This design was run with modified .lib files in place of the original ASAP7 PDK's. Gate delays, capacitances and power were changed (see the excerpt below), so these are not the results of the original ASAP7. The PDK's .lef, .gds and wire RC files are unchanged.

**config.mk**
```make
export PLATFORM = asap7
export DESIGN_NAME = soc_axi_initiator
export DESIGN_NICKNAME = d
export VERILOG_FILES = /design/src/rtl/soc_axi_initiator.sv
export SDC_FILE = /design/constraint.sdc
export NUM_CORES = 1
export LEC_CHECK = 0
export BC_NLDM_LIB_FILES = /design/modified/asap7sc7p5t_AO_RVT_FF_nldm_211120.lib /design/modified/asap7sc7p5t_INVBUF_RVT_FF_nldm_220122.lib /design/modified/asap7sc7p5t_OA_RVT_FF_nldm_211120.lib /design/modified/asap7sc7p5t_SIMPLE_RVT_FF_nldm_211120.lib /design/modified/asap7sc7p5t_SEQ_RVT_FF_nldm_220123.lib
export BUFFER_PORTS_ARGS = -buffer_cell BUFx2_ASAP7_75t_R
export CAP_MARGIN = 10
export CORE_UTILIZATION = 40
export CORNER = BC
export DETAILED_ROUTE_END_ITERATION = 7
export GPL_TIMING_DRIVEN = 0
export PLACE_DENSITY = 0.71
export SLEW_MARGIN = 20
export SYNTH_ARGS = -nofsm -noshare
export SYNTH_HDL_FRONTEND = slang
export SYNTH_SLANG_ARGS = --single-unit
```
**constraint.sdc**
```tcl
# times in ps, capacitances in fF
create_clock -name aclk -period 230 [get_ports aclk]
set_clock_uncertainty 10 [all_clocks]
set_input_delay 23 -clock aclk [delete_from_list [all_inputs] [get_ports aclk]]
set_output_delay 23 -clock aclk [all_outputs]
set_load 1 [all_outputs]
```
**src/rtl/soc_axi_initiator.sv**
```systemverilog
// Single-outstanding AXI4 initiator: one command becomes one single-beat read or write burst,
// with a bounded wait on the R/B response.
module soc_axi_initiator #(
  parameter int TAGW    = 16,
  parameter int TIMEOUT = 255
) (
  input  logic            aclk,
  input  logic            rstn,
  // command / response side
  input  logic            cmd_valid,
  output logic            cmd_ready,
  input  logic            cmd_write,
  input  logic [31:0]     cmd_addr,
  input  logic [31:0]     cmd_wdata,
  input  logic [3:0]      cmd_wstrb,
  output logic            rsp_valid,
  input  logic            rsp_ready,
  output logic [31:0]     rsp_rdata,
  output logic [1:0]      rsp_resp,
  output logic            rsp_timeout,
  // AR channel
  output logic            arvalid,
  input  logic            arready,
  output logic [31:0]     araddr,
  output logic [TAGW-1:0] arid,
  output logic [7:0]      arlen,
  output logic [1:0]      arburst,
  output logic [2:0]      arsize,
  // R channel
  input  logic            rvalid,
  output logic            rready,
  input  logic [31:0]     rdata,
  input  logic [1:0]      rresp,
  input  logic [TAGW-1:0] rid,
  input  logic            rlast,
  // AW channel
  output logic            awvalid,
  input  logic            awready,
  output logic [31:0]     awaddr,
  output logic [TAGW-1:0] awid,
  output logic [7:0]      awlen,
  output logic [1:0]      awburst,
  output logic [2:0]      awsize,
  // W channel
  output logic            wvalid,
  input  logic            wready,
  output logic [31:0]     wdata,
  output logic [3:0]      wstrb,
  output logic            wlast,
  // B channel
  input  logic            bvalid,
  output logic            bready,
  input  logic [1:0]      bresp,
  input  logic [TAGW-1:0] bid,
  // debug
  output logic [2:0]      dbg_state_o
);

  // Handshakes: a transfer happens on any rising aclk where VALID and READY are both high;
  // VALID is never withdrawn before its handshake and its payload is held stable meanwhile.

  localparam int TW = (TIMEOUT < 2) ? 1 : $clog2(TIMEOUT);
  localparam logic [TW-1:0] TMO_LAST = TW'(TIMEOUT - 1);

  typedef enum logic [2:0] {
    S_IDLE     = 3'd0,
    S_RD_ADDR  = 3'd1,
    S_RD_DATA  = 3'd2,
    S_WR_REQ   = 3'd3,
    S_WR_BRESP = 3'd4,
    S_RESP     = 3'd5
  } state_t;

  state_t          state_q, state_d;
  logic [31:0]     addr_q;
  logic [31:0]     wdata_q;
  logic [3:0]      wstrb_q;
  logic [TAGW-1:0] id_q;
  logic [TAGW-1:0] txn_id_q;
  logic [TW-1:0]   tmo_cnt_q;
  logic            aw_done_q;
  logic            w_done_q;
  logic [31:0]     rsp_rdata_q;
  logic [1:0]      rsp_resp_q;
  logic            rsp_timeout_q;

  logic r_match, b_match, tmo_hit, aw_fin, w_fin;
  logic unused_inputs;

  assign unused_inputs = ^{rlast, cmd_addr[1:0]};

  assign r_match = rvalid && (rid == id_q);
  assign b_match = bvalid && (bid == id_q);
  assign tmo_hit = (tmo_cnt_q == TMO_LAST);
  // awvalid/wvalid are high exactly while the matching done flag is low
  assign aw_fin  = aw_done_q || awready;
  assign w_fin   = w_done_q || wready;

  always_ff @(posedge aclk) begin
    if (!rstn) state_q <= S_IDLE;
    else       state_q <= state_d;
  end

  always_comb begin
    state_d = state_q;
    case (state_q)
      S_IDLE:     if (cmd_valid)           state_d = cmd_write ? S_WR_REQ : S_RD_ADDR;
      S_RD_ADDR:  if (arready)             state_d = S_RD_DATA;
      S_RD_DATA:  if (r_match || tmo_hit)  state_d = S_RESP;
      S_WR_REQ:   if (aw_fin && w_fin)     state_d = S_WR_BRESP;
      S_WR_BRESP: if (b_match || tmo_hit)  state_d = S_RESP;
      S_RESP:     if (rsp_ready)           state_d = S_IDLE;
      default:                             state_d = S_IDLE;
    endcase
  end

  always_comb begin
    cmd_ready   = (state_q == S_IDLE) && rstn;
    arvalid     = (state_q == S_RD_ADDR);
    rready      = (state_q == S_IDLE) || (state_q == S_RD_DATA);
    awvalid     = (state_q == S_WR_REQ) && !aw_done_q;
    wvalid      = (state_q == S_WR_REQ) && !w_done_q;
    bready      = (state_q == S_IDLE) || (state_q == S_WR_BRESP);
    rsp_valid   = (state_q == S_RESP);
    dbg_state_o = state_q;
  end

  always_ff @(posedge aclk) begin
    if (!rstn) begin
      addr_q        <= '0;
      wdata_q       <= '0;
      wstrb_q       <= '0;
      id_q          <= '0;
      txn_id_q      <= '0;
      tmo_cnt_q     <= '0;
      aw_done_q     <= 1'b0;
      w_done_q      <= 1'b0;
      rsp_rdata_q   <= '0;
      rsp_resp_q    <= '0;
      rsp_timeout_q <= 1'b0;
    end else begin
      tmo_cnt_q <= '0;
      case (state_q)
        S_IDLE: begin
          if (cmd_valid) begin
            addr_q        <= {cmd_addr[31:2], 2'b00};
            wdata_q       <= cmd_wdata;
            wstrb_q       <= cmd_wstrb;
            id_q          <= txn_id_q;
            txn_id_q      <= txn_id_q + TAGW'(1);
            aw_done_q     <= 1'b0;
            w_done_q      <= 1'b0;
            rsp_rdata_q   <= '0;
            rsp_resp_q    <= '0;
            rsp_timeout_q <= 1'b0;
          end
        end
        S_RD_DATA: begin
          tmo_cnt_q <= tmo_cnt_q + TW'(1);
          if (r_match) begin
            rsp_rdata_q <= rdata;
            rsp_resp_q  <= rresp;
          end else if (tmo_hit) begin
            rsp_resp_q    <= 2'b10;
            rsp_timeout_q <= 1'b1;
          end
        end
        S_WR_REQ: begin
          if (awready) aw_done_q <= 1'b1;
          if (wready)  w_done_q  <= 1'b1;
        end
        S_WR_BRESP: begin
          tmo_cnt_q <= tmo_cnt_q + TW'(1);
          if (b_match) begin
            rsp_resp_q <= bresp;
          end else if (tmo_hit) begin
            rsp_resp_q    <= 2'b10;
            rsp_timeout_q <= 1'b1;
          end
        end
        default: ;
      endcase
    end
  end

  assign araddr      = addr_q;
  assign arid        = id_q;
  assign arlen       = 8'd0;
  assign arburst     = 2'b01;
  assign arsize      = 3'b010;
  assign awaddr      = addr_q;
  assign awid        = id_q;
  assign awlen       = 8'd0;
  assign awburst     = 2'b01;
  assign awsize      = 3'b010;
  assign wdata       = wdata_q;
  assign wstrb       = wstrb_q;
  assign wlast       = 1'b1;
  assign rsp_rdata   = rsp_rdata_q;
  assign rsp_resp    = rsp_resp_q;
  assign rsp_timeout = rsp_timeout_q;

endmodule

```
**asap7_excerpts/config.mk**
```make
# From asap7/config.mk (excerpt)
# The design's config.mk overrides what is set with ?=.
export DONT_USE_CELLS          = *x1p*_ASAP7* *xp*_ASAP7*
export DONT_USE_CELLS          += SDF* ICG*
export IO_PLACER_H             ?= M4
export IO_PLACER_V             ?= M5
export MIN_ROUTING_LAYER       ?= M2
export MIN_CLK_ROUTING_LAYER   ?= M4
export MAX_ROUTING_LAYER       ?= M7
```
**asap7_excerpts/tech.lef**
```lef
# From asap7/lef/asap7_tech_1x_201209.lef (excerpt)
LAYER M1
  TYPE ROUTING ;
  DIRECTION VERTICAL ;
  PITCH 0.036 ;
  WIDTH 0.018 ;
END M1
LAYER M2
  TYPE ROUTING ;
  DIRECTION HORIZONTAL ;
  WIDTH 0.018 ;
  PITCH 0.045 0.036 ;
END M2
LAYER M3
  TYPE ROUTING ;
  DIRECTION VERTICAL ;
  PITCH 0.036 ;
  WIDTH 0.018 ;
END M3
LAYER M4
  TYPE ROUTING ;
  DIRECTION HORIZONTAL ;
  PITCH 0.048 ;
  WIDTH 0.024 ;
END M4
LAYER M5
  TYPE ROUTING ;
  DIRECTION VERTICAL ;
  PITCH 0.048 ;
  WIDTH 0.024 ;
END M5
LAYER M6
  TYPE ROUTING ;
  DIRECTION HORIZONTAL ;
  PITCH 0.064 ;
  WIDTH 0.032 ;
END M6
LAYER M7
  TYPE ROUTING ;
  DIRECTION VERTICAL ;
  PITCH 0.064 ;
  WIDTH 0.032 ;
  TYPE ROUTING ;
  DIRECTION VERTICAL ;
END M7
# From asap7/lef/asap7sc7p5t_28_R_1x_220121a.lef (excerpt)
SITE asap7sc7p5t
  CLASS CORE ;
  SIZE 0.054 BY 0.270 ;
END asap7sc7p5t
```
**asap7_excerpts/setRC.tcl**
```tcl
# From asap7/setRC.tcl (excerpt)
# kohm/um and fF/um, for estimates until the routed wires are extracted.
set_layer_rc -layer M2 -resistance 4.62311E-02 -capacitance 1.84542E-01
set_layer_rc -layer M3 -resistance 3.63251E-02 -capacitance 1.53955E-01
set_layer_rc -layer M4 -resistance 2.03083E-02 -capacitance 1.89434E-01
set_layer_rc -layer M5 -resistance 1.93005E-02 -capacitance 1.71593E-01
set_layer_rc -layer M6 -resistance 1.18619E-02 -capacitance 1.76146E-01
set_layer_rc -layer M7 -resistance 1.25311E-02 -capacitance 1.47030E-01
set_wire_rc -signal -resistance 3.23151E-02 -capacitance 1.73323E-01
set_wire_rc -clock -resistance 5.13971E-02 -capacitance 1.44549E-01
```
**asap7_excerpts/modified/cells.lib**
```liberty
/* Modified .lib (not the original ASAP7 values) */
/* An excerpt, not the whole library; the values are the modified ones that the flow read. Cells:
   for some kinds of gate, the type with the most total area after synthesis of the first run. It
   also covers part of the worst setup path after synthesis of the first run. Delay tables are given
   for some arcs of that path, cut to the rows and columns near its slews and loads. Of an arc's
   conditions, only those that set its delay on the path are kept. The other tables are samples, cut
   to their first index points. Units and nominal conditions, the same in each file, are given once.
   Everything else is left out. */
/* /design/modified/asap7sc7p5t_AO_RVT_FF_nldm_211120.lib (modified) */
library (asap7sc7p5t_AO_RVT_FF_nldm_211120) {
  delay_model : table_lookup;
  capacitive_load_unit (1,ff);
  leakage_power_unit : "1pW";
  time_unit : "1ps";
  voltage_unit : "1V";
  nom_voltage : 0.77;
  lu_table_template (delay_template_7x7_x1) {
    variable_1 : input_net_transition;
    variable_2 : total_output_net_capacitance;
  }
  cell (AO21x1_ASAP7_75t_R) {
    area : 0.08748;
    leakage_power () {
      value : 59.871;
    }
    pin (Y) {
      direction : output;
      function : "(A1 * A2) + (B)";
      max_capacitance : 46.08;
      timing () {
        related_pin : "A1";
        timing_sense : positive_unate;
        timing_type : combinational;
        cell_rise (delay_template_7x7_x1) {
          index_1 ("5, 10, 20");
          index_2 ("0.72, 1.44");
          values ( \
            "10.5827, 12.535", \
            "11.3363, 13.2917", \
            "12.5839, 14.5751" \
          );
        }
      }
    }
    pin (A1) {
      direction : input;
      capacitance : 0.700609;
    }
    pin (A2) {
      direction : input;
      capacitance : 0.716615;
    }
    pin (B) {
      direction : input;
      capacitance : 0.716943;
    }
  }
}
/* /design/modified/asap7sc7p5t_INVBUF_RVT_FF_nldm_220122.lib (modified) */
library (asap7sc7p5t_INVBUF_RVT_FF_nldm_211120) {
  lu_table_template (delay_template_7x7_x1) {
    variable_1 : input_net_transition;
    variable_2 : total_output_net_capacitance;
  }
  power_lut_template (power_template_7x7_x1) {
    variable_1 : input_transition_time;
    variable_2 : total_output_net_capacitance;
  }
  cell (BUFx2_ASAP7_75t_R) {
    area : 0.0729;
    leakage_power () {
      value : 100.025;
    }
    pin (Y) {
      direction : output;
      function : "A";
      max_capacitance : 92.16;
      internal_power () {
        related_pin : "A";
        rise_power (power_template_7x7_x1) {
          index_1 ("5, 10, 20");
          index_2 ("1.44, 2.88, 5.76");
          values ( \
            "0.33796, 0.353383, 0.369753", \
            "0.327844, 0.341274, 0.356857", \
            "0.319256, 0.328638, 0.336985" \
          );
        }
      }
    }
    pin (A) {
      direction : input;
      capacitance : 0.600124;
    }
  }
  cell (BUFx6f_ASAP7_75t_R) {
    area : 0.1458;
    pin (Y) {
      direction : output;
      function : "A";
      max_capacitance : 184.32;
      timing () {
        related_pin : "A";
        timing_sense : positive_unate;
        timing_type : combinational;
        cell_fall (delay_template_7x7_x1) {
          index_1 ("10, 20, 40");
          index_2 ("5.76, 11.52, 23.04");
          values ( \
            "18.5803, 22.0038, 28.0204", \
            "22.425, 25.7858, 31.7991", \
            "28.0116, 31.5282, 37.6712" \
          );
        }
      }
    }
    pin (A) {
      direction : input;
      capacitance : 1.38649;
    }
  }
  cell (INVx1_ASAP7_75t_R) {
    area : 0.04374;
    leakage_power () {
      value : 29.6807;
    }
    pin (Y) {
      direction : output;
      function : "!A";
      max_capacitance : 46.08;
      timing () {
        related_pin : "A";
        timing_sense : negative_unate;
        timing_type : combinational;
        cell_rise (delay_template_7x7_x1) {
          index_1 ("5, 10");
          index_2 ("0.72, 1.44");
          values ( \
            "4.42733, 6.11076", \
            "5.68724, 7.54427" \
          );
        }
      }
    }
    pin (A) {
      direction : input;
      capacitance : 0.888831;
    }
  }
}
/* /design/modified/asap7sc7p5t_OA_RVT_FF_nldm_211120.lib (modified) */
library (asap7sc7p5t_OA_RVT_FF_nldm_211120) {
  lu_table_template (delay_template_7x7_x1) {
    variable_1 : input_net_transition;
    variable_2 : total_output_net_capacitance;
  }
  power_lut_template (power_template_7x7_x1) {
    variable_1 : input_transition_time;
    variable_2 : total_output_net_capacitance;
  }
  cell (OA211x2_ASAP7_75t_R) {
    area : 0.11664;
    leakage_power () {
      value : 97.7843;
    }
    pin (Y) {
      direction : output;
      function : "(A1 * B * C) + (A2 * B * C)";
      max_capacitance : 92.16;
      timing () {
        related_pin : "A1";
        timing_sense : positive_unate;
        timing_type : combinational;
        cell_rise (delay_template_7x7_x1) {
          index_1 ("5, 10");
          index_2 ("1.44, 2.88, 5.76");
          values ( \
            "20.9077, 24.023, 29.1682", \
            "22.441, 25.4529, 30.6229" \
          );
        }
      }
      internal_power () {
        related_pin : "C";
        when : "(!A1 * A2 * B)";
        rise_power (power_template_7x7_x1) {
          index_1 ("5, 10");
          index_2 ("1.44, 2.88, 5.76");
          values ( \
            "0.24429, 0.250676, 0.260505", \
            "0.242024, 0.248194, 0.258109" \
          );
        }
      }
    }
    pin (A1) {
      direction : input;
      capacitance : 0.703516;
    }
    pin (A2) {
      direction : input;
      capacitance : 0.741545;
    }
    pin (B) {
      direction : input;
      capacitance : 0.568122;
    }
    pin (C) {
      direction : input;
      capacitance : 0.581439;
    }
  }
}
/* /design/modified/asap7sc7p5t_SIMPLE_RVT_FF_nldm_211120.lib (modified) */
library (asap7sc7p5t_SIMPLE_RVT_FF_nldm_250407) {
  lu_table_template (delay_template_7x7) {
    variable_1 : input_net_transition;
    variable_2 : total_output_net_capacitance;
  }
  cell (AND4x1_ASAP7_75t_R) {
    area : 0.10206;
    cell_leakage_power : 73.0188;
    leakage_power () {
      value : 73.0188;
    }
    pin (Y) {
      direction : output;
      function : "(A * B * C * D)";
      max_capacitance : 46.08;
    }
    pin (A) {
      direction : input;
      capacitance : 0.631286;
    }
    pin (B) {
      direction : input;
      capacitance : 0.589305;
    }
    pin (C) {
      direction : input;
      capacitance : 0.587627;
    }
    pin (D) {
      direction : input;
      capacitance : 0.604854;
    }
  }
  cell (AND4x2_ASAP7_75t_R) {
    area : 0.11664;
    pin (Y) {
      direction : output;
      function : "(A * B * C * D)";
      max_capacitance : 92.16;
      timing () {
        related_pin : "B";
        timing_sense : positive_unate;
        timing_type : combinational;
        cell_rise (delay_template_7x7) {
          index_1 ("10, 20, 40");
          index_2 ("1.44, 2.88, 5.76");
          values ( \
            "27.3298, 30.7656, 36.3557", \
            "29.4425, 32.8719, 38.4572", \
            "33.3793, 36.8732, 42.5194" \
          );
        }
      }
    }
    pin (A) {
      direction : input;
      capacitance : 0.630574;
    }
    pin (B) {
      direction : input;
      capacitance : 0.589096;
    }
    pin (C) {
      direction : input;
      capacitance : 0.586912;
    }
    pin (D) {
      direction : input;
      capacitance : 0.603934;
    }
  }
  cell (NAND2x1_ASAP7_75t_R) {
    area : 0.08748;
    cell_leakage_power : 104.423;
    leakage_power () {
      value : 104.423;
    }
    pin (Y) {
      direction : output;
      function : "(!A) + (!B)";
      max_capacitance : 46.08;
    }
    pin (A) {
      direction : input;
      capacitance : 1.02503;
    }
    pin (B) {
      direction : input;
      capacitance : 1.02652;
    }
  }
  cell (NAND3x2_ASAP7_75t_R) {
    area : 0.2916;
    pin (Y) {
      direction : output;
      function : "(!A) + (!B) + (!C)";
      max_capacitance : 92.16;
      timing () {
        related_pin : "B";
        timing_sense : negative_unate;
        timing_type : combinational;
        cell_fall (delay_template_7x7) {
          index_1 ("20, 40, 80");
          index_2 ("2.88, 5.76, 11.52");
          values ( \
            "13.394, 17.6169, 25.1416", \
            "15.8228, 20.9473, 29.5901", \
            "18.1749, 24.9886, 35.8407" \
          );
        }
      }
    }
    pin (A) {
      direction : input;
      capacitance : 2.74654;
    }
    pin (B) {
      direction : input;
      capacitance : 2.67989;
    }
    pin (C) {
      direction : input;
      capacitance : 2.48644;
    }
  }
  cell (NOR2x1_ASAP7_75t_R) {
    area : 0.08748;
    cell_leakage_power : 69.7268;
    leakage_power () {
      value : 69.7268;
    }
    pin (Y) {
      direction : output;
      function : "(!A * !B)";
      max_capacitance : 46.08;
      timing () {
        related_pin : "B";
        timing_sense : negative_unate;
        timing_type : combinational;
        cell_rise (delay_template_7x7) {
          index_1 ("5, 10, 20, 40");
          index_2 ("0.72, 1.44, 2.88");
          values ( \
            "5.79385, 7.69732, 11.3685", \
            "7.13023, 9.1472, 12.8483", \
            "8.84519, 11.5454, 15.8773", \
            "11.1428, 14.6526, 20.309" \
          );
        }
      }
    }
    pin (A) {
      direction : input;
      capacitance : 1.12212;
    }
    pin (B) {
      direction : input;
      capacitance : 1.13732;
    }
  }
  cell (OR2x2_ASAP7_75t_R) {
    area : 0.08748;
    cell_leakage_power : 128.159;
    leakage_power () {
      value : 128.159;
    }
    pin (Y) {
      direction : output;
      function : "(A) + (B)";
      max_capacitance : 92.16;
    }
    pin (A) {
      direction : input;
      capacitance : 0.717649;
    }
    pin (B) {
      direction : input;
      capacitance : 0.715053;
    }
  }
  cell (OR5x1_ASAP7_75t_R) {
    area : 0.11664;
    pin (Y) {
      direction : output;
      function : "(A) + (B) + (C) + (D) + (E)";
      max_capacitance : 46.08;
      timing () {
        related_pin : "E";
        timing_sense : positive_unate;
        timing_type : combinational;
        cell_fall (delay_template_7x7) {
          index_1 ("10, 20, 40, 80");
          index_2 ("0.72, 1.44, 2.88");
          values ( \
            "29.4329, 32.3151, 37.013", \
            "30.7565, 33.6409, 38.3322", \
            "32.9202, 35.8181, 40.5142", \
            "35.6595, 38.6479, 43.485" \
          );
        }
      }
    }
    pin (A) {
      direction : input;
      capacitance : 0.709175;
    }
    pin (B) {
      direction : input;
      capacitance : 0.653097;
    }
    pin (C) {
      direction : input;
      capacitance : 0.650593;
    }
    pin (D) {
      direction : input;
      capacitance : 0.6511;
    }
    pin (E) {
      direction : input;
      capacitance : 0.702061;
    }
  }
  cell (TIEHIx1_ASAP7_75t_R) {
    area : 0.04374;
    cell_leakage_power : 0.735119;
    leakage_power () {
      value : 0.735119;
    }
    pin (H) {
      direction : output;
      function : "1";
    }
  }
  cell (XNOR2x1_ASAP7_75t_R) {
    area : 0.17496;
    pin (Y) {
      direction : output;
      function : "(A * B) + (!A * !B)";
      max_capacitance : 46.08;
      timing () {
        related_pin : "B";
        timing_sense : positive_unate;
        timing_type : combinational;
        when : "A";
        cell_fall (delay_template_7x7) {
          index_1 ("10, 20");
          index_2 ("0.72, 1.44");
          values ( \
            "14.9112, 16.6969", \
            "17.9672, 19.7525" \
          );
        }
      }
    }
    pin (A) {
      direction : input;
      capacitance : 1.5131;
    }
    pin (B) {
      direction : input;
      capacitance : 1.52932;
    }
  }
  cell (XOR2x2_ASAP7_75t_R) {
    area : 0.16038;
    cell_leakage_power : 127.753;
    leakage_power () {
      value : 127.753;
    }
    pin (Y) {
      direction : output;
      function : "(A * !B) + (!A * B)";
      max_capacitance : 92.16;
    }
    pin (A) {
      direction : input;
      capacitance : 0.896243;
    }
    pin (B) {
      direction : input;
      capacitance : 0.973566;
    }
  }
}
/* /design/modified/asap7sc7p5t_SEQ_RVT_FF_nldm_220123.lib (modified) */
library (asap7sc7p5t_SEQ_RVT_FF_nldm_220123) {
  lu_table_template (delay_template_7x7) {
    variable_1 : input_net_transition;
    variable_2 : total_output_net_capacitance;
  }
  power_lut_template (passive_power_template_7x1) {
    variable_1 : input_transition_time;
  }
  cell (DFFHQNx1_ASAP7_75t_R) {
    area : 0.2916;
    leakage_power () {
      value : 179.331;
    }
    pin (QN) {
      direction : output;
      function : "IQN";
      max_capacitance : 46.08;
      timing () {
        related_pin : "CLK";
        timing_sense : non_unate;
        timing_type : rising_edge;
        cell_rise (delay_template_7x7) {
          index_1 ("5, 10, 20");
          index_2 ("0.72, 1.44");
          values ( \
            "31.7296, 34.861", \
            "33.2081, 36.3021", \
            "35.6182, 38.7515" \
          );
        }
      }
    }
    pin (CLK) {
      direction : input;
      capacitance : 0.51157;
      internal_power () {
        when : "(!D * !QN)";
        fall_power (passive_power_template_7x1) {
          index_1 ("5, 10, 20");
          values ( \
            "0.810231, 0.803691, 0.79787" \
          );
        }
      }
    }
    pin (D) {
      direction : input;
      capacitance : 0.608923;
    }
    ff (IQN,IQNN) {
      clocked_on : "CLK";
      next_state : "!D";
    }
  }
}
```
The following results are with the modified .lib, not the original.
==> Cells and area after synthesis of the first run, for the excerpt's cell types <==
{ "synth_cell_usage": {"columns": ["cell_type", "count", "total_area_um2"], "rows": [
  ["DFFHQNx1", 146, 42.574],
  ["OA211x2", 84, 9.798],
  ["BUFx2", 125, 9.112],
  ["OR2x2", 71, 6.211],
  ["INVx1", 131, 5.730],
  ["AND4x1", 45, 4.593],
  ["XOR2x2", 25, 4.010],
  ["NAND2x1", 32, 2.799],
  ["OR5x1", 6, 0.700],
  ["AO21x1", 7, 0.612],
  ["NOR2x1", 7, 0.612],
  ["XNOR2x1", 2, 0.350],
  ["BUFx6f", 2, 0.292],
  ["NAND3x2", 1, 0.292],
  ["AND4x2", 1, 0.117],
  ["TIEHIx1", 1, 0.044],
  ["other types (21)", 178, 18.327],
  ["all cells", 864, 106.172]
]} }

==> Cell delays on the worst setup path before layout of the first run <==
Ideal clock, no wire load.
{ "synth_path_start": {"kind": "register -> register", "launch_clk_at_ps": 0.0} }
{ "synth_arcs": {"columns": ["cell_type", "arc", "edge_in_out", "input_transition_ps", "fanout", "load_fF", "arc_delay_ps", "out_arrival_ps"], "rows": [
  ["DFFHQNx1", "CLK to QN", "rise to rise", 0.0, 1, 1.39, 33.2, 33.2],
  ["BUFx6f", "A to Y", "rise to rise", 16.0, 10, 6.84, 20.5, 53.7],
  ["AND4x2", "B to Y", "rise to rise", 12.9, 4, 4.48, 34.5, 88.2],
  ["NAND3x2", "B to Y", "rise to fall", 22.4, 4, 3.49, 14.6, 102.8],
  ["OR5x1", "E to Y", "fall to fall", 20.7, 1, 1.38, 33.5, 136.3],
  ["BUFx6f", "A to Y", "fall to fall", 13.9, 10, 8.16, 21.5, 157.7],
  ["OR5x1", "E to Y", "fall to fall", 13.0, 2, 2.11, 34.9, 192.6],
  ["XNOR2x1", "B to Y", "fall to fall", 17.2, 1, 1.14, 18.1, 210.8],
  ["NOR2x1", "B to Y", "fall to rise", 12.2, 1, 0.61, 7.2, 217.9]
]} }
{ "synth_path_end": {"arrival_time_ps": 217.9, "required_time_ps": 205.7, "path_slack_ps": -12.3} }

The following results are with the modified .lib, not the original.
==> flow_summary.yaml, run 1 <==
pwr:
  p_sw_mw: 1.88
  intPower_mw: 4.40
  pwr-share-seq_pct: 25.7
  vdd.ir_drop.worst_v: 0.0151
  power_mw: 6.28
  powerDensity_nw_per_um2: 36700
  clkPwrFrac_pct: 18.6
  power_leakage_nw: 130
  pwr-share-comb_pct: 55.7
  p_sw_share_pct: 30.0
placement:
  gp_congestion: 0.566
  place_hpwl_mm: 2.29
  portBuffers: 316
  dpl_worst_slack_ps: -25.3
  placed_area_um2: 134
synth:
  ys_ff_latch: 146
  syn_inst: 864
  ys_seq_area_share_pct: 40.1
  synth.cell_area_um2: 106
  avgSynthCellArea_um2: 0.123
  yosysTopAreaCell: "DFFHQNx1"
  synth.area.top_cells: "DFFHQNx1 (40%), OA211x2 (9.2%), BUFx2 (8.6%)"
  ys_types: 37
  synth_top_area_share_pct: 40.1
  ys.warnings.count: 1
  synthFlopType: "DFFHQNx1"
  async_flop_share_pct: 0
drt:
  dr_wl_m3_mm: 1.73
  dr.pass1.iters: 3
  drcViolationCount: 0
  first_iter_violations: 160
  wl_m4_um: 377
  postRouteAntennaNets: 0
  wl_per_cell_um: 2.00
  vias_per_cell: 6.27
  wl_mm: 3.50
  drt-m2-wl_mm: 1.17
  vias: 11000
sta:
  report.final.slew_viol_count: 0
  rsz0062_at_grt: "true"
  fmax_mhz: 4130
  fin_hold_ws_ps: 2.42
  finalWorstSetupSlack_ps: -12.3
  finalHoldViolations: 0
  relSlewSlack_pct: 81.8
  period_minus_slack_ps: 242
  setup_violations: 47
  period_share_pct: 105
  worstMarginPinSlew_ps: 58.1
  finalSetupTns_ps: -391
floorplanning:
  die-width_um: 18.3
  initial_core_util_pct: 40.3
  die-area_um2: 335
  fp-row-count: 60
  ioPinCount: 351
  core_um2: 263
  die_y_um: 18.3
global_route:
  grt_util_m2_pct: 23.9
  m4_usage_pct: 4.37
  grt_start_max_net_pins: 18
  grt-busiest-layer: "M2"
  grt-ovfl-total: 0
  grt_pass1_vias: 10100
  grt_use_m3_pct: 23.6
  grt_pass1_wl_mm: 5.06
  grt_use_total_pct: 11.7
setup_path:
  worstRegToRegCells: 7
  crit_top_cell: "BUFx6f"
  slowest_delay_ps: 39
  crit_fanout: 7
  rr_startpoint: "arid[13]"
  critPathArrivalTime_ps: 209
  r2r-end: "rsp_rdata[14]"
  crit_path_end_kind: "output port"
  rrSetupSlack_ps: -12
  cp.required_ps: 197
  slowest_stage: "DFFHQNx1"
  cp_cell_sequence: "BUFx6f, BUFx6f, AND2x4, AND3x1, BUFx3"
  crit_type: "register to output port"
  start_kind: "register"
min_path:
  hp-start: "cmd_wdata[2]"
  hold_class: "input port to register"
  hold_end: "wdata[2]"
  whs_path_depth: 5
clock_network:
  clk_latency_ps: 81
  cts_made_buffers: 17
  clkSlewWorstSetupHoldPaths_ps: 17
  cts_tree: "built"
  cts_sinks: 146
  clk_path_buf_depth: 2
  ctsHtreeMaxLevel: 4
  clockRootBuffer: "BUFx4"
layout:
  final_common_cell: "BUFx2"
  final_cell_area_um2: 171
  final_nets: 1763
  fillers: 1200
  layout-drive-gt1-share_pct: 71.6
  mostFrequentLayoutCells: "BUFx2 (763), DFFHQNx1 (144), INVx1 (126)"
  syn_to_final_growth_pct: 61.1
  diodes: 0
status:
  status: "finished with violations"
  violations: "setup timing"
flow_run:
  maxCapViolCount: 0
-- cells by family after synthesis --
family | share of synthesized area, %
XOR/XNOR | 4.88
other | 0.0824
flip-flops | 40.1
AND/OR/NAND/NOR | 20.3
AO/OA/AOI/OAI | 19.7
buffers and inverters | 15.0
-- worst max-delay path by stage --
stage                     cells after the start      endpoint  slack (ps)           start
after floorplan                               8  txn_id_q[11]          -2  dbg_state_o[1]
after detailed placement                      7     wdata[24]         -25  dbg_state_o[0]
final                                         5        wvalid         -12  dbg_state_o[2]
after global routing                          5        wvalid         -23  dbg_state_o[2]
after global placement                        7     wdata[20]         -26  dbg_state_o[0]
after CTS                                     9  txn_id_q[15]         -20  dbg_state_o[1]
-- power by group through the flow --
stage          Combinational [mW]  Clock (mW)  Sequential, mW
2_1_floorplan                2.10           0            1.64
3_3_place_gp                 2.84           0            1.65
3_5_place_dp                 2.85           0            1.66
4_1_cts                      3.33        1.18            1.61
5_1_grt                      3.61        1.20            1.62
6_report                     3.50        1.17            1.61
-- stage by stage --
step,utilization [%],std cells
floorplan,-,893
global placement,51.0,1329
detailed placement,51.0,1329
CTS,62.3,1666
global route,64.9,1749
finish,64.9,1749
-- sequential cells by signal, indices dropped and copies added (netlist names) --
| name | cells |
|---|---|
| araddr | 30 |
| arid | 16 |
| aw_done_q | 1 |
| dbg_state_o | 3 |
| rsp_rdata | 32 |
| rsp_resp | 2 |
| rsp_timeout | 1 |
| tmo_cnt_q | 8 |
| txn_id_q | 16 |
| w_done_q | 1 |
| wdata | 32 |
| wstrb | 4 |
-- synthesized netlist by cell type, types with 12 or more instances --
| cell | instances |
|---|---|
| XOR2x2 | 25 |
| NAND2x1 | 32 |
| DFFHQNx1 | 146 |
| OA211x2 | 84 |
| OR3x1 | 12 |
| INVx1 | 131 |
| AND4x1 | 45 |
| OA21x2 | 72 |
| AND2x2 | 19 |
| OR2x2 | 71 |
| BUFx2 | 125 |
| AND3x1 | 25 |
-- area by class of cell --
type,instances,area [um2],share of cell area (%)
buffer,132,10.9,6.35
clock buffer,17,3.37,1.97
clock inverter,15,2.13,1.24
inverter,131,5.82,3.40
multi-input combinational,449,48.1,28.1
sequential,146,42.6,24.9
tap,120,3.50,2.05
tie,31,1.36,0.793
timing repair buffer,708,53.3,31.2
-- metal layers --
layer  share of wire, %  vias up
M2                   33     5626
M5                  6.5        0
M7                    0        -
M4                   11      239
M6                    0        0
M3                   49      829
M1                    -     4266
-- critical path, delay by kind of cell (launching register included) --
kind          cells  cell delay [ps]
buf+inv           3               54
flops             1               39
simple gates      2               35
-- repair_timing --
item,CTS,global route
pin swaps,47,22
setup endpoints to repair,115,132
cloned,3,0
setup buffers,24,16
gates resized for setup,56,35
endpoints found under the hold margin,105,67
hold buffers,278,71
No activity file was read; power rests on OpenSTA's default activity.
==> run 2: changes to the inputs <==
--- a/config.mk
+++ b/config.mk
@@ -17,3 +17,4 @@
 export SYNTH_ARGS = -nofsm -noshare
 export SYNTH_HDL_FRONTEND = slang
 export SYNTH_SLANG_ARGS = --single-unit
+export TNS_END_PERCENT = 10
==> constraint.sdc (replaced) <==
# times in ps, capacitances in fF
create_clock -name aclk -period 200 [get_ports aclk]
set_clock_uncertainty 10 [all_clocks]
set_input_delay 20 -clock aclk [delete_from_list [all_inputs] [get_ports aclk]]
set_output_delay 20 -clock aclk [all_outputs]
set_load 10 [all_outputs]
The following results are with the modified .lib, not the original.
==> flow_summary.yaml, run 2 (synthesis gave the netlist of run 1 again) <==
status:
  status: "finished with violations"
  violations: "setup timing"
floorplanning:
  initial_core_util_pct: 40.3
  die_y_um: 18.3
  die-area_um2: 335
  die-width_um: 18.3
  core_um2: 263
  ioPinCount: 351
  fp-row-count: 60
setup_path:
  critPathArrivalTime_ps: 222
  rrSetupSlack_ps: -48
  cp.required_ps: 170
  startpoint: "dbg_state_o[1]"
  crit_path_end_kind: "output port"
  rr_startpoint: "dbg_state_o[1]"
  start_kind: "register"
  worstRegToRegCells: 9
  crit_fanout: 5
  critPathCapture: "wvalid"
  crit_type: "register to output port"
  r2r-end: "txn_id_q[15]"
global_route:
  grt_pass1_wl_mm: 5.24
  grt_use_total_pct: 12.1
  grt-ovfl-total: 0
  grt_start_max_net_pins: 17
  grt_pass1_vias: 10300
placement:
  portBuffers: 316
  dp.cells: 1329
  gp_congestion: 0.563
  place_hpwl_mm: 2.28
  placed_area_um2: 135
layout:
  seq_area_um2: 42.6
  final_common_cell: "BUFx2"
  diodes: 0
  mostFrequentLayoutCells: "BUFx2 (660), DFFHQNx1 (144), INVx1 (113)"
  layout-drive-gt1-share_pct: 72.8
  multiInputGateArea_um2: 48.2
  final_nets: 1779
  final_cell_area_um2: 179
  fillers: 1101
  final_cells: 1765
  syn_to_final_growth_pct: 68.9
drt:
  dr.pass1.iters: 4
  wl_per_cell_um: 2.08
  drcViolationCount: 0
  postRouteAntennaNets: 0
  wl_mm: 3.68
  first_iter_violations: 184
  dr_wl_m3_mm: 1.84
  wl_m4_um: 384
  vias: 11100
  drt-m2-wl_mm: 1.22
  vias_per_cell: 6.31
pwr:
  powerDensity_nw_per_um2: 51500
  vdd.ir_drop.worst_v: 0.0198
  power_leakage_nw: 144
clock_network:
  clockRootBuffer: "BUFx4"
  ctsHtreeMaxLevel: 4
  clk_latency_ps: 81
  cts_tree: "built"
  cts_sinks: 146
  clk_path_buf_depth: 2
  cts_made_buffers: 17
  clkSlewWorstSetupHoldPaths_ps: 16
min_path:
  hold_class: "input port to register"
sta:
  relSlewSlack_pct: 82.0
  finalWorstSetupSlack_ps: -51.6
  period_share_pct: 126
  fin_hold_ws_ps: 2.66
  fmax_mhz: 3970
  worstMarginPinSlew_ps: 57.7
  rsz0062_at_grt: "true"
  finalHoldViolations: 0
  report.final.slew_viol_count: 0
  period_minus_slack_ps: 252
  setup_violations: 184
flow_run:
  maxCapViolCount: 0
-- run 2: critical path, stage by stage (launching register included) --
cell and delay [ps]:
DFFHQNx1 37, BUFx6f 21, INVx3 6, BUFx6f 15, AND2x4 17, AND3x1 21
BUFx6f 21
-- run 2: area by class of cell --
cell class	instances	area share (%)
inverters	131	3.40
multi-input cells	449	26.9
well taps	120	1.95
repair buffers	720	33.3
tie cells	31	0.756
plain buffers	136	7.07
clock buffers	21	2.37
flip-flops and latches	146	23.8
clock inverters	11	0.520
-- run 2: stage by stage --
| step | power (mW) | utilization [%] | TNS, ps | setup slack, ps |
|---|---|---|---|---|
| after floorplan | 5.61 | - | -2232 | -32.3 |
| after global placement | 6.49 | 51.3 | -4441 | -43.9 |
| after detailed placement | 6.50 | 51.3 | -4464 | -43.4 |
| after CTS | 8.85 | 64.4 | -4611 | -51.8 |
| after global routing | 9.39 | 68.1 | -6184 | -60.0 |
| final | 9.24 | 68.1 | -4999 | -51.6 |
-- run 2: timing repair --
item | CTS | global route
hold buffers | 279 | 86
setup buffers | 25 | 11
gates cloned | 2 | 1
pin swaps | 58 | 40
setup endpoints to repair | 214 | 226
resized for setup | 275 | 78
hold endpoints to repair | 115 | 71
-- run 2: worst min path at each step --
stage,from,end,slack [ps],cells past startpoint
2_1_floorplan,cmd_wdata[17],wdata[17],23,1
3_3_place_gp,rsp_timeout,rsp_timeout,25,1
3_5_place_dp,rsp_timeout,rsp_timeout,25,1
4_1_cts,cmd_addr[25],araddr[25],-16,4
5_1_grt,cmd_wdata[25],wdata[25],-0.05,5
6_report,rid[8],dbg_state_o[1],3,6
-- run 2: report_power, final --
group          leakage, nW  internal (mW)  switching [mW]
clock                 5.27          0.932           0.513
sequential            28.4           1.73           0.130
combinational          110           3.13            2.81
-- run 2: layer usage --
layer  track usage (%)  vias to the layer above  part of all wire (%)
M7                   0                        -                     0
M6                   0                        0                     0
M5                5.62                        0                   6.4
M4                4.53                      247                    10
M3                24.6                      902                    50
M2                24.7                     5684                    33
M1                   -                     4297                     -
==> run 3: changes to the inputs <==
--- a/config.mk
+++ b/config.mk
@@ -12,7 +12,7 @@
 export CORNER = BC
 export DETAILED_ROUTE_END_ITERATION = 7
 export GPL_TIMING_DRIVEN = 0
-export PLACE_DENSITY = 0.71
+export PLACE_DENSITY = 0.69
 export SLEW_MARGIN = 20
 export SYNTH_ARGS = -nofsm -noshare
 export SYNTH_HDL_FRONTEND = slang
==> constraint.sdc (replaced) <==
# times in ps, capacitances in fF
create_clock -name aclk -period 290 [get_ports aclk]
set_clock_uncertainty 10 [all_clocks]
set_input_delay 29 -clock aclk [delete_from_list [all_inputs] [get_ports aclk]]
set_output_delay 29 -clock aclk [all_outputs]
set_load 10 [all_outputs]
The following results are with the modified .lib, not the original.
==> flow_summary.yaml, run 3 (synthesis gave the netlist of run 1 again) <==
status:
  status: "completed"
setup_path:
  slowest_stage: "DFFHQNx1"
  rr_startpoint: "arid[13]"
  worstRegToRegCells: 8
  critPathArrivalTime_ps: 343
  slowest_delay_ps: 53
  r2r-end: "rsp_rdata[16]"
  cp.required_ps: 352
  critPathTopFamily: "simple AND/OR/NAND/NOR gates"
  crit_buf_inv: 2
  rrSetupSlack_ps: 8
  crit_top_cell: "AND4x1"
  start_kind: "register"
  cp_cell_sequence: "XOR2x2, AND4x1, AND4x1, AO21x1, BUFx2, AND4x1, BUFx2, OA21x2"
  crit_fanout: 10
  path_depth: 8
  startpoint: "arid[13]"
  crit_path_end_kind: "register"
  crit_type: "register to register"
  critPathCapture: "rsp_rdata[16]"
drt:
  drcViolationCount: 0
  first_iter_violations: 198
  vias: 10400
  highest_layer: "M5"
  wl_per_cell_um: 1.91
  wl_m4_um: 336
  dr.pass1.iters: 4
  postRouteAntennaNets: 0
  drt-m2-wl_mm: 1.15
  wl_mm: 3.21
  vias_per_cell: 6.19
  dr_wl_m3_mm: 1.55
floorplanning:
  ioPinCount: 351
  die-width_um: 18.3
  die-area_um2: 335
  die_y_um: 18.3
  fp-row-count: 60
  core_um2: 263
  initial_core_util_pct: 40.3
sta:
  worstMarginPinSlew_ps: 58.7
  rsz0062_at_grt: "true"
  relSlewSlack_pct: 81.6
  fmax_mhz: 3550
  finalHoldViolations: 0
  report.final.slew_viol_count: 0
  setup_violations: 0
  period_share_pct: 97.1
  period_minus_slack_ps: 282
layout:
  multiInputGateArea_um2: 47.6
  final_nets: 1689
  layout-drive-gt1-share_pct: 69.3
  seq_area_um2: 42.6
  final_cells: 1675
  fillers: 1328
  diodes: 0
  final_cell_area_um2: 163
  syn_to_final_growth_pct: 53.3
  mostFrequentLayoutCells: "BUFx2 (749), DFFHQNx1 (146), INVx1 (131)"
  final_common_cell: "BUFx2"
pwr:
  clkPwrFrac_pct: 16.4
  p_sw_share_pct: 40.6
  vdd.ir_drop.worst_v: 0.0121
  powerDensity_nw_per_um2: 34700
  power_leakage_nw: 121
  pwr-share-seq_pct: 22.6
  p_sw_mw: 2.29
  intPower_mw: 3.36
  pwr-share-comb_pct: 61.0
clock_network:
  clkSlewWorstSetupHoldPaths_ps: 18
  clk_path_buf_depth: 2
  ctsHtreeMaxLevel: 4
  clk_latency_ps: 82
  cts_sinks: 146
  postCtsSetupBuffers: 0
  cts_tree: "built"
  clockRootBuffer: "BUFx4"
  cts_made_buffers: 17
flow_run:
  maxCapViolCount: 0
placement:
  portBuffers: 316
  dp.cells: 1329
  gp_congestion: 0.557
  place_hpwl_mm: 2.25
  placed_area_um2: 134
global_route:
  grt-ovfl-total: 0
  grt_start_max_net_pins: 19
  grt_pass1_vias: 9798
  grt_pass1_wl_mm: 4.85
  grt_use_total_pct: 11.1
min_path:
  hold_class: "input port to register"
## run 3: cell count changes in the layout (fill, tap and decap cells not counted), moves of 4 or more
cell | before | now
BUFx12f | 10 | 0
BUFx3 | 92 | 11
INVx2 | 13 | 0
INVx4 | 7 | 1
INVx1 | 113 | 131
INVx3 | 7 | 2
BUFx4f | 5 | 1
BUFx2 | 660 | 749
BUFx6f | 89 | 5
INVx5 | 2 | 8
## run 3: metal layers
layer,up-vias,global-route usage [%]
M1,4118,-
M2,5317,23.8
M3,727,22.2
M4,199,4.27
M5,0,3.93
M6,0,0
M7,-,0
## run 3: how the worst min path moves through the flow
| stage | slack [ps] | startpoint | endpoint | depth (start not counted) |
|---|---|---|---|---|
| after floorplan | 23 | rsp_timeout | rsp_timeout | 1 |
| after global placement | 24 | rsp_timeout | rsp_timeout | 1 |
| after detailed placement | 25 | rsp_timeout | rsp_timeout | 1 |
| after CTS | -33 | rdata[22] | rsp_rdata[22] | 3 |
| after global routing | 3 | arready | dbg_state_o[0] | 5 |
| final | 5 | rstn | dbg_state_o[0] | 4 |
## run 3: layout make-up
type,count,share of cell area (%)
Clock buffer,17,2.07
Inverter,131,3.52
Multi-Input combinational cell,449,29.3
Tie cell,31,0.833
Timing Repair Buffer,631,28.4
Tap cell,120,2.15
Buffer,135,6.27
Sequential cell,146,26.2
Clock inverter,15,1.31
## run 3: worst min-delay path: cells and delay by family
| family | cells | cell delay [ps] |
|---|---|---|
| AND/OR/NAND/NOR | 1 | 20 |
| AO/OA/AOI/OAI | 1 | 12 |
| buffers and inverters | 2 | 45 |
## run 3: what timing repair did
action	4_1_cts	5_1_grt
endpoints found under the setup margin	5	5
pin swaps	0	0
endpoints found under the hold margin	104	14
gates resized for setup	8	6
hold buffers	275	40
## run 3: through the flow
step	TNS [ps]	hold WS, ps	total power, mW	worst slack (ps)	utilization, %
CTS	0	-33.1	5.60	0.0386	60.6
global route	-0.587	2.84	5.77	-0.587	61.8
finish	0	4.72	5.65	8.38	61.8
floorplan	0	23.3	3.81	44.4	-
detailed placement	0	24.5	4.42	27.1	50.9
global placement	0	24.3	4.41	26.7	50.9
## run 3: power by group through the flow
stage	registers [mW]	logic, mW	clock network (mW)
after floorplan	1.30	2.51	0
after global placement	1.31	3.10	0
after detailed placement	1.31	3.11	0
after CTS	1.28	3.39	0.930
after global routing	1.28	3.53	0.955
final	1.28	3.45	0.925
